<file path="config.mk">
export PLATFORM = asap7
export DESIGN_NAME = apb_master_mux
export DESIGN_NICKNAME = d
export VERILOG_FILES = /design/src/rtl/apb_master_mux.sv
export SDC_FILE = /design/constraint.sdc
export NUM_CORES = 1
export LEC_CHECK = 0
export ABC_AREA = 1
export BUFFER_PORTS_ARGS = -buffer_cell BUFx2_ASAP7_75t_R
export CAP_MARGIN = 10
export CORE_UTILIZATION = 55
export CORNER = TC
export DETAILED_ROUTE_END_ITERATION = 8
export GPL_TIMING_DRIVEN = 1
export HOLD_SLACK_MARGIN = 5.0
export PLACE_DENSITY_LB_ADDON = 0.15
export SYNTH_ARGS = -nofsm -noshare
export SYNTH_HDL_FRONTEND = slang
export SYNTH_SLANG_ARGS = --single-unit
</file>
<file path="constraint.sdc">
# times in ps, capacitances in fF
create_clock -name apb_clk_in -period 740 [get_ports apb_clk_in]
set_clock_uncertainty 20 [all_clocks]
set_input_delay 37 -clock apb_clk_in [delete_from_list [all_inputs] [get_ports apb_clk_in]]
set_output_delay 37 -clock apb_clk_in [all_outputs]
set_load 10 [all_outputs]
</file>
<file path="src/rtl/apb_master_mux.sv">
// APB4 master bridge: latches single-beat host commands and drives one of SLAVE_DEVICES slaves.
// Decodes the top address bits to pick a psel line; reports OKAY/SLVERR/DECERR/TIMEOUT.
module apb_master_mux #(
    parameter int unsigned APB_DATA_WIDTH = 32,
    parameter int unsigned APB_ADDR_WIDTH = 32,
    parameter int unsigned SLAVE_DEVICES  = 4,
    parameter int unsigned TIMEOUT_CYCLE  = 16
) (
    input  logic                        apb_clk_in,
    input  logic                        apb_rstn_in,
    output logic [APB_ADDR_WIDTH-1:0]   apb_addr_out,
    output logic [SLAVE_DEVICES-1:0]    apb_psel_out,
    output logic                        apb_penable_out,
    output logic                        apb_write_out,
    output logic [APB_DATA_WIDTH-1:0]   apb_wdata_out,
    output logic [APB_DATA_WIDTH/8-1:0] apb_strb_out,
    output logic [2:0]                  apb_prot_out,
    input  logic [APB_DATA_WIDTH-1:0]   apb_rdata_in,
    input  logic                        apb_ready_in,
    input  logic                        apb_slverr_in,
    input  logic                        other_req_valid_in,
    output logic                        other_req_ready_out,
    input  logic [APB_ADDR_WIDTH-1:0]   other_addr_in,
    input  logic                        other_write_in,
    input  logic [APB_DATA_WIDTH-1:0]   other_wdata_in,
    input  logic [APB_DATA_WIDTH/8-1:0] other_strb_in,
    input  logic [2:0]                  other_prot_in,
    output logic                        other_rsp_valid_out,
    input  logic                        other_rsp_ready_in,
    output logic [APB_DATA_WIDTH-1:0]   other_rdata_out,
    output logic [1:0]                  other_rsp_err_out
);

    localparam int unsigned SEL_WIDTH  = (SLAVE_DEVICES <= 1) ? 1 : $clog2(SLAVE_DEVICES);
    localparam int unsigned STRB_WIDTH = APB_DATA_WIDTH / 8;
    localparam int unsigned CNT_WIDTH  = (TIMEOUT_CYCLE == 0) ? 1 : $clog2(TIMEOUT_CYCLE + 1);
    localparam logic [SLAVE_DEVICES-1:0] PSEL_ONE = SLAVE_DEVICES'(1);

    localparam logic [1:0] ERR_OKAY    = 2'b00;
    localparam logic [1:0] ERR_SLVERR  = 2'b01;
    localparam logic [1:0] ERR_DECERR  = 2'b10;
    localparam logic [1:0] ERR_TIMEOUT = 2'b11;

    typedef enum logic [1:0] {StIdle, StSetup, StAccess, StResp} state_e;

    state_e                    state_q, state_d;
    logic [APB_ADDR_WIDTH-1:0] addr_q, addr_d;
    logic [SLAVE_DEVICES-1:0]  psel_q, psel_d;
    logic                      penable_q, penable_d;
    logic                      write_q, write_d;
    logic [APB_DATA_WIDTH-1:0] wdata_q, wdata_d;
    logic [STRB_WIDTH-1:0]     strb_q, strb_d;
    logic [2:0]                prot_q, prot_d;
    logic                      rsp_valid_q, rsp_valid_d;
    logic [APB_DATA_WIDTH-1:0] rdata_q, rdata_d;
    logic [1:0]                err_q, err_d;
    logic [CNT_WIDTH-1:0]      cnt_q, cnt_d;

    logic [SEL_WIDTH-1:0] idx;
    logic                 dec_hit;
    logic                 timeout_hit;

    assign idx         = other_addr_in[APB_ADDR_WIDTH-1 -: SEL_WIDTH];
    assign dec_hit     = 32'(idx) < SLAVE_DEVICES;
    // Fires on the TIMEOUT_CYCLE-th ACCESS cycle: the counter holds the number of waits so far.
    assign timeout_hit = (TIMEOUT_CYCLE != 0) && (cnt_q == CNT_WIDTH'(TIMEOUT_CYCLE - 1));

    always_ff @(posedge apb_clk_in or negedge apb_rstn_in) begin
        if (!apb_rstn_in) begin
            state_q <= StIdle;
        end else begin
            state_q <= state_d;
        end
    end

    always_comb begin
        state_d = state_q;
        unique case (state_q)
            StIdle:   if (other_req_valid_in) state_d = dec_hit ? StSetup : StResp;
            StSetup:  state_d = StAccess;
            StAccess: if (apb_ready_in || timeout_hit) state_d = StResp;
            StResp:   if (other_rsp_ready_in) state_d = StIdle;
            default:  state_d = StIdle;
        endcase
    end

    always_comb begin
        addr_d      = addr_q;
        psel_d      = psel_q;
        penable_d   = penable_q;
        write_d     = write_q;
        wdata_d     = wdata_q;
        strb_d      = strb_q;
        prot_d      = prot_q;
        rsp_valid_d = rsp_valid_q;
        rdata_d     = rdata_q;
        err_d       = err_q;
        cnt_d       = cnt_q;
        unique case (state_q)
            StIdle: begin
                if (other_req_valid_in) begin
                    cnt_d = '0;
                    if (dec_hit) begin
                        addr_d    = other_addr_in;
                        psel_d    = PSEL_ONE << idx;
                        penable_d = 1'b0;
                        write_d   = other_write_in;
                        wdata_d   = other_write_in ? other_wdata_in : '0;
                        strb_d    = other_write_in ? other_strb_in : '0;
                        prot_d    = other_prot_in;
                    end else begin
                        rsp_valid_d = 1'b1;
                        rdata_d     = '0;
                        err_d       = ERR_DECERR;
                    end
                end
            end
            StSetup: penable_d = 1'b1;
            StAccess: begin
                if (apb_ready_in) begin
                    psel_d      = '0;
                    penable_d   = 1'b0;
                    rsp_valid_d = 1'b1;
                    rdata_d     = write_q ? '0 : apb_rdata_in;
                    err_d       = apb_slverr_in ? ERR_SLVERR : ERR_OKAY;
                end else if (timeout_hit) begin
                    psel_d      = '0;
                    penable_d   = 1'b0;
                    rsp_valid_d = 1'b1;
                    rdata_d     = '0;
                    err_d       = ERR_TIMEOUT;
                end else if (cnt_q != '1) begin
                    cnt_d = cnt_q + CNT_WIDTH'(1);
                end
            end
            StResp: begin
                if (other_rsp_ready_in) begin
                    rsp_valid_d = 1'b0;
                    cnt_d       = '0;
                end
            end
            default: ;
        endcase
    end

    always_ff @(posedge apb_clk_in or negedge apb_rstn_in) begin
        if (!apb_rstn_in) begin
            addr_q      <= '0;
            psel_q      <= '0;
            penable_q   <= 1'b0;
            write_q     <= 1'b0;
            wdata_q     <= '0;
            strb_q      <= '0;
            prot_q      <= '0;
            rsp_valid_q <= 1'b0;
            rdata_q     <= '0;
            err_q       <= ERR_OKAY;
            cnt_q       <= '0;
        end else begin
            addr_q      <= addr_d;
            psel_q      <= psel_d;
            penable_q   <= penable_d;
            write_q     <= write_d;
            wdata_q     <= wdata_d;
            strb_q      <= strb_d;
            prot_q      <= prot_d;
            rsp_valid_q <= rsp_valid_d;
            rdata_q     <= rdata_d;
            err_q       <= err_d;
            cnt_q       <= cnt_d;
        end
    end

    assign other_req_ready_out = (state_q == StIdle);
    assign apb_addr_out        = addr_q;
    assign apb_psel_out        = psel_q;
    assign apb_penable_out     = penable_q;
    assign apb_write_out       = write_q;
    assign apb_wdata_out       = wdata_q;
    assign apb_strb_out        = strb_q;
    assign apb_prot_out        = prot_q;
    assign other_rsp_valid_out = rsp_valid_q;
    assign other_rdata_out     = rdata_q;
    assign other_rsp_err_out   = err_q;

endmodule

</file>
# After elaboration in Yosys (flattened, before gate mapping)
# Index checks and enable logic that the tools add are counted.
dict set report word_totals {
  mem_bits_rw 0
  mem_count 0
  rom_bits 0
  word_cells 70
  latchBits 0
  ff_bits 119
}
dict set report op_classes {
  n_shift 1
  n_reduce_logical 14
  eq_ne 12
  add_sub_neg 1
  n_mux 30
  div 0
  n_bitwise 0
  n_lt_le_gt_ge 0
  mul 0
}
# operator count
set op_table {}
lappend op_table {{two-way mux 32 bit} 4}
lappend op_table {{two-way mux 5 bit} 5}
lappend op_table {{two-way mux 4 bit} 4}
lappend op_table {{case mux 5 bit (3 select lines)} 1}
lappend op_table {{!= test 2 bit, second input constant} 6}
lappend op_table {{AND reduction 3 bit} 4}
lappend op_table {{two-way mux 2 bit} 5}
lappend op_table {{case mux 2 bit (4 select lines)} 1}
lappend op_table {{case mux 4 bit (2 select lines)} 1}
lappend op_table {{two-way mux 1 bit} 7}
lappend op_table {{AND reduction 6 bit} 1}
lappend op_table {{nonzero test 2 bit} 3}
lappend op_table {{nonzero test 3 bit} 2}
lappend op_table {{adder 5 x 1 -> 5 bit, second input constant} 1}
lappend op_table {{== test 5 x 4 -> 1 bit, second input constant} 1}
lappend op_table {{!= test 5 bit, second input constant} 1}
lappend op_table {{== test 2 bit, second input constant} 2}
lappend op_table {{AND reduction 2 bit} 2}
lappend op_table {{left shift 1 x 2 -> 4 bit, first input constant} 1}
lappend op_table {{!= test 3 bit, second input constant} 1}
lappend op_table {{case mux 1 bit (3 select lines)} 1}
lappend op_table {{== test 2 x 1 -> 1 bit, second input constant} 1}
lappend op_table {{zero test 2 bit} 1}
lappend op_table {{case mux 1 bit (2 select lines)} 1}
lappend op_table {{logical OR 1 bit} 1}

# Logic depth before layout (Yosys ltp)
# Gate-level depths: netlist (run 1).
dict set report logic_depth {
  word_depth 5
  mapped_depth 7
}

# Worst setup path before layout (run 1)
# Ideal clock, no wire load.
dict set report synth_timing {
  kind {register to register}
  start {register cnt_q[0]}
  end {register psel_q[0], in the netlist apb_psel_out[0]}
  required_ps 692.7
  slack_ps 474.9
  t_arrival_ps 217.8
  stages_incl_launch_ff 6
  synth_period_minus_slack_ps 265.1
  cell_sequence {DFFASRHQNx1 -> NOR2x2 -> AND2x2 -> AOI21x1 -> NAND2x1 -> OAI21x1}
}
dict set report synth_via {
  elab_chain_len 3
}
# element line_no
set synth_lines {}
lappend synth_lines {{start: declaration} 57} ;# logic [CNT_WIDTH-1:0] cnt_q, cnt_d;
lappend synth_lines {{start signal: assignment} 170} ;# cnt_q <= cnt_d;
lappend synth_lines {{== test 5 x 4 -> 1 bit} 66} ;# assign timeout_hit = (TIMEOUT_CYCLE != 0) && (cnt_q == CNT_WIDTH'(TIMEOUT_CYCLE - 1));
lappend synth_lines {{!= test 3 bit (no source line)} -}
lappend synth_lines {{AND reduction 3 bit (no source line)} -}
lappend synth_lines {{end signal: assignment} 161} ;# psel_q <= psel_d;
lappend synth_lines {{end: declaration} 48} ;# logic [SLAVE_DEVICES-1:0] psel_q, psel_d;
# No other way between the ends.
# A chain may end at the register's enable or synchronous reset.

# Worst setup path after layout (run 1)
dict set report layout_timing {
  start {register state_q[1]}
  end {register wdata_q[6], in the netlist apb_wdata_out[6]}
}
dict set report layout_via {
  elab_chain_len 2
}
# element line_no
set layout_lines {}
lappend layout_lines {{start: declaration} 46} ;# state_e state_q, state_d;
lappend layout_lines {{start signal: assignment} 70} ;# state_q <= StIdle;
lappend layout_lines {{start signal: assignment} 72} ;# state_q <= state_d;
lappend layout_lines {{zero test 2 bit} 99} ;# unique case (state_q)
lappend layout_lines {{AND reduction 2 bit (no source line)} -}
lappend layout_lines {{end signal: assignment} 164} ;# wdata_q <= wdata_d;
lappend layout_lines {{end: declaration} 51} ;# logic [APB_DATA_WIDTH-1:0] wdata_q, wdata_d;
# No other way between the ends.

==> results.cfg, run 1 <==
[die]
die-height_um = 13.9
die-width_um = 13.9
fp.coreArea_um2 = 137
fp.dieArea_um2 = 193
std_cell_rows = 43
initial_core_util_pct = 56.6
io_pins = 223

[clock_network]
clock-root-buffer = BUFx4
worst_setup_hold_path_clk_slew_ps = 15
cts.repair_timing.setup_buffer_count = 0
cts.htree.levels = 4
clock_sink_count = 119
tritoncts = built
ctsLongestPathBuffers = 2
worst_skew_pair.late_latency_ps = 84
cts_buffers = 17

[final_layout]
final_layout_size_suffix_gt1_share_pct = 53.9
final_cell_area_um2 = 130
n_antenna_cell = 0
synthToLayoutAreaGrowth_pct = 67.4
nets = 1304
final.fill_count = 301
multi_input_area_um2 = 24.1
final-seq-area_um2 = 45.1

[pwr]
p_leak_nw = 97.6
worst_ir_drop_vdd_mv = 4.79
power_density_nw_per_um2 = 10200
power.total_mw = 1.32

[global_routing]
grt-ovfl-total = 0
gr-usage-all-layers_pct = 14.5
grt_max_degree = 69
grt_first_pass_wirelength_um = 3530
grt_pass1_vias = 6906

[setup_path]
crit_family = simple AND/OR/NAND/NOR gates
cp.required_ps = 784
worstSetupStartpointType = flip-flop
critPathCaptureType = flip-flop
path_cells = AND2x4 > AND3x1 > AO22x1 > BUFx2
critical-path-slowest-cell = AND3x1
worstPathMaxFanout = 37
critPathArrivalTime_ps = 473
critical_path_class = flip-flop to flip-flop
crit_path_largest_cell_delay_ps = 138
critical_path.n_buffers_inverters = 1
timing.reg2reg.setup_slack_ps = 311

[routing]
vias_per_cell = 6.92
first_pass_iters = 4
wl_m4_um = 539
detail_route.drc_violations = 0
route.vias.total = 8943
route.m3.wl_um = 1620
drt-m2-wl_um = 768
initialDrtViolationCount = 230
routed_wire_length_per_instance_um = 2.46
postRouteAntennaNets = 0
drt-total-wl_um = 3180

[sta]
worst_slew_margin_relative_to_its_limit_pct = 20.3
setup_viol_count_final = 0
min_period_over_period_pct = 58.0
layout_setup_ws_ps = 311
rsz0062_at_grt = false
fin_setup_tns_ps = 0
achievable-frequency_mhz = 2330
max_slew.worst_pin.slew_ps = 255
final-hold-violation-count = 0
min_period_ps = 429
maxSlewViolCount = 0

[synth]
synthesis.instances = 513
synth-warning-count = 1
synth_ff_type = DFFASRHQNx1
synth_largest_area_cell = DFFASRHQNx1
post_synth.cell_area_avg_um2 = 0.151
synth.most_common_cell = INVx1
synth.top_cell.area_share_pct = 58.0
syn-cell-area_um2 = 77.7
synth.area.top_cells = DFFASRHQNx1 (58%), AO21x1 (8.0%), INVx1 (7.1%)
seq_area_frac_synth_pct = 58.0
yosys-top-cells-count = INVx1 (127), DFFASRHQNx1 (119), AO21x1 (71)
synth.ff_latch_count = 119
ys_async_sr_fraction_pct = 100
distinct_cells_synth = 26

[placed_design]
pre_cts_slack_ps = 344
portBuffers = 222
placement.cell_area_um2 = 99.0
gp_congestion = 0.588
final_hpwl_from_detailed_placement_um = 1340

[status]
run_status = finished, final reports clean

[min_path]
hold_path_class = input port to asynchronous set/reset pin

[flow_run]
max_cap_viol_count = 0
## state kept, by name, indices dropped and copies added, names as in the netlist, 2 cells and up
signal	cells
apb_addr_out	32
apb_prot_out	3
apb_psel_out	4
apb_strb_out	4
apb_wdata_out	32
cnt_q	5
other_rdata_out	32
other_rsp_err_out	2
state_q	2
## worst paths after layout
path                                         from               end  cells after the start
min in group apb_clk_in         other_wdata_in[5]  apb_wdata_out[5]                      5
max in group asynchronous             apb_rstn_in  apb_addr_out[12]                      3
worst min-delay path                  apb_rstn_in     apb_write_out                      3
worst max-delay path                   state_q[1]  apb_wdata_out[6]                      4
worst min register to register           cnt_q[4]          cnt_q[4]                      1
worst max register to register         state_q[1]  apb_wdata_out[6]                      4
## report_power, final
group	switching, mW	total [mW]	internal (mW)
Sequential	0.0494	0.345	0.295
Clock	0.0886	0.219	0.130
Combinational	0.525	0.757	0.232
## logic make-up after synthesis
logic type / Yosys count / synth area share, %
AND/OR/NAND/NOR: 98 / 12.3
XOR/XNOR: 2 / 0.413
flip-flops: 119 / 58.0
other: 1 / 0.0563
AO/OA/AOI/OAI: 132 / 18.4
buffers and inverters: 161 / 10.8
## worst register-to-register path, stage delays in order, from the launching register on
cell and delay, ps:
DFFASRHQNx1 106, AND2x4 55, AND3x1 149, AO22x1 58, BUFx2 21
## layout make-up
class	count	area share (%)
clock inverters	8	0.561
inverters	127	4.27
clock buffers	24	3.50
tie cells	119	4.00
flip-flops and latches	119	34.7
well taps	86	1.93
repair buffers	578	32.5
multi-input cells	232	18.6
## metrics by stage
step,util [%],hold WS [ps],std cells
floorplan,-,-4.16,631
global placement,72.1,37.0,908
detailed placement,72.1,37.1,908
CTS,86.1,-33.0,1130
global route,94.7,4.67,1293
finish,94.7,4.58,1293
## per-layer routing
metal	GRT usage [%]	vias to the layer above	part of all wire [%]
M1	-	2911	-
M2	28.5	4451	24
M3	30.7	1342	51
M4	5.62	235	17
M5	6.76	2	7.7
M6	0	2	0
M7	0	-	0
## placed cells by master, fill, tap and decap left out, types with 2 or more instances in the layout
cell type    netlist  routed
NAND3x1            2       2
AND4x1            32      32
AO21x1            71      71
AO22x1             6       6
INVx1            127     127
AOI21x1            7       7
OR4x1              4       4
NOR2x2             3       3
BUFx8              0       4
TIEHIx1            1     119
AND3x1            35      35
OR3x1              2       2
BUFx2             24     575
BUFx10             0      18
NOR2x1             6       6
OAI21x1           15      15
INVx4              0       4
NAND2x1           11      11
AO22x2            30      30
BUFx3              6       3
DFFASRHQNx1      119     119
INVx3              0       2
INVx6              0       2
AO21x2             2       2
## timing repair
action / 4_1_cts / 5_1_grt
hold buffers: 190 / 163
hold endpoints to repair: 162 / 75
setup endpoints to repair: 0 / 0
gates resized for setup: 0 / 0
(Power assumes the default switching activity.)
==> run 2: changes to the inputs <==
--- a/config.mk
+++ b/config.mk
@@ -8,7 +8,7 @@
 export ABC_AREA = 1
 export BUFFER_PORTS_ARGS = -buffer_cell BUFx2_ASAP7_75t_R
 export CAP_MARGIN = 10
-export CORE_UTILIZATION = 55
+export CORE_UTILIZATION = 46
 export CORNER = TC
 export DETAILED_ROUTE_END_ITERATION = 8
 export GPL_TIMING_DRIVEN = 1
==> constraint.sdc (replaced) <==
# times in ps, capacitances in fF
create_clock -name apb_clk_in -period 370 [get_ports apb_clk_in]
set_clock_uncertainty 20 [all_clocks]
set_input_delay 18.5 -clock apb_clk_in [delete_from_list [all_inputs] [get_ports apb_clk_in]]
set_output_delay 18.5 -clock apb_clk_in [all_outputs]
set_load 10 [all_outputs]
==> results.cfg, run 2 (synthesized netlist as in run 1, its figures left out) <==
[status]
run_status = complete, but fails checks
violations = negative hold slack

[clock_network]
worst_setup_hold_path_clk_slew_ps = 14
ctsLongestPathBuffers = 2
clock-root-buffer = BUFx4
cts.htree.levels = 4
tritoncts = built
cts.repair.resized = 0
cts.repair_timing.setup_buffer_count = 0
clock_sink_count = 119
worst_skew_pair.late_latency_ps = 82
cts_buffers = 17
postCtsHoldBufs = 194

[pwr]
p_leak_nw = 105
power_density_nw_per_um2 = 19900
worst_ir_drop_vdd_mv = 5.15

[sta]
min_period_ps = 359
hold_slack_ps = -12.4
maxSlewViolCount = 0
max_slew.worst_pin.slew_ps = 175
achievable-frequency_mhz = 2780
worst_slew_margin_relative_to_its_limit_pct = 45.4
layout_setup_ws_ps = 10.6
min_period_over_period_pct = 97.1
setup_viol_count_final = 0
final-hold-violation-count = 28

[setup_path]
worstPathMaxFanout = 34
path_cells = AND2x4 > BUFx3 > BUFx2
worstSetupStartpointType = flip-flop
worst_r2r_path_depth = 6
cp.required_ps = 332
worstReg2RegEnd = other_rdata_out[5]
crit_path_largest_cell_delay_ps = 97
critPathCaptureType = output pin
critical-path-slowest-cell = DFFASRHQNx1
timing.reg2reg.setup_slack_ps = 27
critPathArrivalTime_ps = 321
critical_path_class = flip-flop to output pin
regToRegStartpoint = state_q[0]

[final_layout]
synthToLayoutAreaGrowth_pct = 76.0
nets = 1386
n_antenna_cell = 0
layout_common_cells = BUFx2 (649), INVx1 (127), DFFASRHQNx1 (119), TIEHIx1 (119), AO21x1 (71)
final_layout_size_suffix_gt1_share_pct = 56.8
layout_commonest_cell = BUFx2

[routing]
detail_route.drc_violations = 0
route.vias.total = 8319
initialDrtViolationCount = 224
first_pass_iters = 4
postRouteAntennaNets = 0
routed_wire_length_per_instance_um = 1.84
vias_per_cell = 6.02
drt-total-wl_um = 2540

[global_routing]
gr-usage-all-layers_pct = 11.3
grt_first_pass_wirelength_um = 3260
grt_pass1_vias = 6856
grt_max_degree = 82
grt-ovfl-total = 0

[die]
die-height_um = 15.0
fp.dieArea_um2 = 225
fp.coreArea_um2 = 164
initial_core_util_pct = 47.3
io_pins = 223
std_cell_rows = 47
die-width_um = 15.0

[flow_run]
max_cap_viol_count = 0

[min_path]
hp-start = other_wdata_in[24]
holdPathStages = 5
hold_path_end = apb_wdata_out[24]
hold_path_class = input port to flip-flop

[placed_design]
final_hpwl_from_detailed_placement_um = 1340
pre_cts_slack_ps = 52.7
gp_congestion = 0.585
portBuffers = 222
[run 2: area by class of cell]
cell class                      instances  area, um2
Timing Repair Buffer                  660       48.5
Clock buffer                           28       5.21
Clock inverter                          4      0.306
Fill cell                             618       27.7
Sequential cell                       119       45.1
Inverter                              127       5.55
Tie cell                              119       5.21
Tap cell                               94       2.74
Multi-Input combinational cell        232       24.1
[run 2: worst max-delay path, delay by kind of cell, from the launching register on]
kind	cells	cell delay [ps]
DFF	1	97
buffers and inverters	2	99
and+or+nand+nor	1	35
[run 2: layer usage]
| layer | up-vias | wire, um | track usage [%] | part of all wire, % |
|---|---|---|---|---|
| M7 | - | 0 | 0 | 0 |
| M6 | 0 | 0 | 0 | 0 |
| M5 | 0 | 129 | 4.74 | 5.1 |
| M4 | 149 | 289 | 4.47 | 11 |
| M3 | 707 | 1350 | 22.9 | 53 |
| M2 | 4388 | 766 | 23.3 | 30 |
| M1 | 3075 | - | - | - |
[run 2: how the worst max path moves through the flow]
| stage | slack (ps) | to | from | depth (start not counted) |
|---|---|---|---|---|
| 2_1_floorplan | 105 | apb_psel_out[0] | cnt_q[0] | 5 |
| 3_3_place_gp | 58 | other_rdata_out[5] | state_q[0] | 5 |
| 3_5_place_dp | 53 | other_rdata_out[17] | state_q[0] | 5 |
| 4_1_cts | 10 | other_req_ready_out | state_q[0] | 3 |
| 5_1_grt | -0.2 | other_req_ready_out | state_q[0] | 3 |
| 6_report | 11 | other_req_ready_out | state_q[0] | 3 |
[run 2: where the power goes]
part	switching [mW]	internal (mW)	total [mW]
registers	0.0668	0.591	0.658
clock network	0.156	0.287	0.443
logic	1.06	0.563	1.62
[run 2: metrics by stage]
step	instances	TNS [ps]	utilization [%]	power, mW	instance area (um2)
floorplan	631	0	-	1.74	82.9
global route	1383	-0.194	83.1	2.79	137
CTS	1151	0	72.9	2.55	120
finish	1383	0	83.1	2.72	137
global placement	925	0	60.9	1.99	100
detailed placement	925	0	60.9	2.00	100
==> run 3: changes to the inputs <==
--- a/config.mk
+++ b/config.mk
@@ -14,6 +14,7 @@
 export GPL_TIMING_DRIVEN = 1
 export HOLD_SLACK_MARGIN = 5.0
 export PLACE_DENSITY_LB_ADDON = 0.15
+export SETUP_SLACK_MARGIN = 40.0
 export SYNTH_ARGS = -nofsm -noshare
 export SYNTH_HDL_FRONTEND = slang
 export SYNTH_SLANG_ARGS = --single-unit
==> results.cfg, run 3 (synthesized netlist as in run 1, its figures left out) <==
[sta]
hold_slack_ps = -13.3
worst_slew_margin_relative_to_its_limit_pct = 47.3
achievable-frequency_mhz = 3110
layout_setup_ws_ps = 48.5
fin_setup_tns_ps = 0
maxSlewViolCount = 0
min_period_ps = 322
setup_viol_count_final = 0
max_slew.worst_pin.slew_ps = 168
min_period_over_period_pct = 86.9
rsz0062_at_grt = false
final-hold-violation-count = 24

[die]
die-height_um = 15.0
initial_core_util_pct = 47.3
io_pins = 223
die-width_um = 15.0
fp.coreArea_um2 = 164
fp.dieArea_um2 = 225
std_cell_rows = 47

[setup_path]
critical_path.startpoint = cnt_q[0]
worst_r2r_path_depth = 6
worstPathMaxFanout = 34
cp.required_ps = 413
timing.reg2reg.setup_slack_ps = 48
critical_path_class = flip-flop to flip-flop
worstSetupStartpointType = flip-flop
worstReg2RegEnd = other_rdata_out[28]
critPathCaptureType = flip-flop
capturing_element_of_the_worst_setup_path = other_rdata_out[28]
regToRegStartpoint = cnt_q[0]
critPathArrivalTime_ps = 365

[min_path]
hold_path_class = input port to flip-flop

[clock_network]
worst_skew_pair.late_latency_ps = 82
cts_buffers = 17
ctsLongestPathBuffers = 2
worst_setup_hold_path_clk_slew_ps = 15
cts.htree.levels = 4
clock-root-buffer = BUFx4
tritoncts = built
clock_sink_count = 119

[placed_design]
gp_congestion = 0.585
final_hpwl_from_detailed_placement_um = 1340
portBuffers = 222
numPlacedInstances = 925
pre_cts_slack_ps = 52.7

[routing]
route.m3.wl_um = 1340
initialDrtViolationCount = 187
first_pass_iters = 4
drt-m2-wl_um = 748
drt-total-wl_um = 2530
postRouteAntennaNets = 0
wl_m4_um = 311
detail_route.drc_violations = 0
route.vias.total = 8271
vias_per_cell = 5.98
routed_wire_length_per_instance_um = 1.83

[final_layout]
final_layout_size_suffix_gt1_share_pct = 56.8
final.fill_count = 633
finish.utilization_pct = 83.3
nets = 1387
n_antenna_cell = 0
layout_common_cells = BUFx2 (648), INVx1 (127), DFFASRHQNx1 (119), TIEHIx1 (119), AO21x1 (71)
layout_commonest_cell = BUFx2
layoutNonFillerInstCount = 1384
synthToLayoutAreaGrowth_pct = 76.4

[pwr]
power.share.combinational_pct = 59.7
total_switching_power_mw = 1.28
p_leak_nw = 106
internal-power_mw = 1.44
seq_power_share_pct = 24.0
power_density_nw_per_um2 = 19800
switching_share_pct = 47.0
worst_ir_drop_vdd_mv = 5.33
power_frac_clock_pct = 16.3

[status]
violations = negative hold slack
run_status = complete, but fails checks

[global_routing]
gr-usage-all-layers_pct = 11.3
grt_first_pass_wirelength_um = 3270
grt_max_degree = 82
grt-ovfl-total = 0
grt_pass1_vias = 6855

[flow_run]
max_cap_viol_count = 0
run 3: cell types whose count changed in the layout (fill, tap and decap cells not counted), sizes merged:
cell  delta
BUF      +1
run 3: power groups by stage:
stage	logic [mW]	registers, mW	clock network, mW
after global routing	1.67	0.661	0.458
after floorplan	1.09	0.649	0
after global placement	1.33	0.658	0
after CTS	1.47	0.649	0.443
final	1.62	0.654	0.443
after detailed placement	1.34	0.660	0
run 3: final cells by class:
class	instances	area, um2	area share [%]
inverters	127	5.55	4.05
flip-flops and latches	119	45.1	32.9
clock buffers	28	5.21	3.80
multi-input cells	232	24.1	17.6
well taps	94	2.74	2.00
tie cells	119	5.21	3.80
clock inverters	4	0.306	0.223
repair buffers	661	48.8	35.6
run 3: how the worst min path moves through the flow:
stage	startpoint	end	slack (ps)	depth (start not counted)
floorplan	apb_rstn_in	apb_addr_out[0]	-23	0
global placement	apb_rstn_in	apb_addr_out[7]	17	1
detailed placement	apb_rstn_in	apb_addr_out[8]	17	1
CTS	apb_rdata_in[9]	other_rdata_out[9]	-52	3
global route	other_wdata_in[17]	apb_wdata_out[17]	-17	5
finish	other_wdata_in[15]	apb_wdata_out[15]	-13	5
run 3: repair_timing:
item,4_1_cts,5_1_grt
hold buffers,194,232
endpoints found under the setup margin,1,1
hold endpoints to repair,157,100
setup buffers,1,0
cloned,0,0
gates resized for setup,4,1
run 3: worst max-delay path: stages, from the launching register on:
cell         delay [ps]
DFFASRHQNx1          78
NOR2x2               32
AND2x2               30
AOI21x1              24
BUFx3                53
AO21x1               33
BUFx2                19
run 3: layer usage:
layer / vias up / GRT usage, % / part of all wire, %
M1: 3077 / - / -
M2: 4320 / 23.4 / 30
M3: 720 / 22.9 / 53
M4: 154 / 4.51 / 12
M5: 0 / 4.71 / 5.3
M6: 0 / 0 / 0
M7: - / 0 / 0
run 3: per-stage QoR:
step / power, mW / area (um2)
final: 2.72 / 137
after global routing: 2.79 / 137
after CTS: 2.56 / 120
after detailed placement: 2.00 / 100
after global placement: 1.99 / 100
after floorplan: 1.74 / 82.9
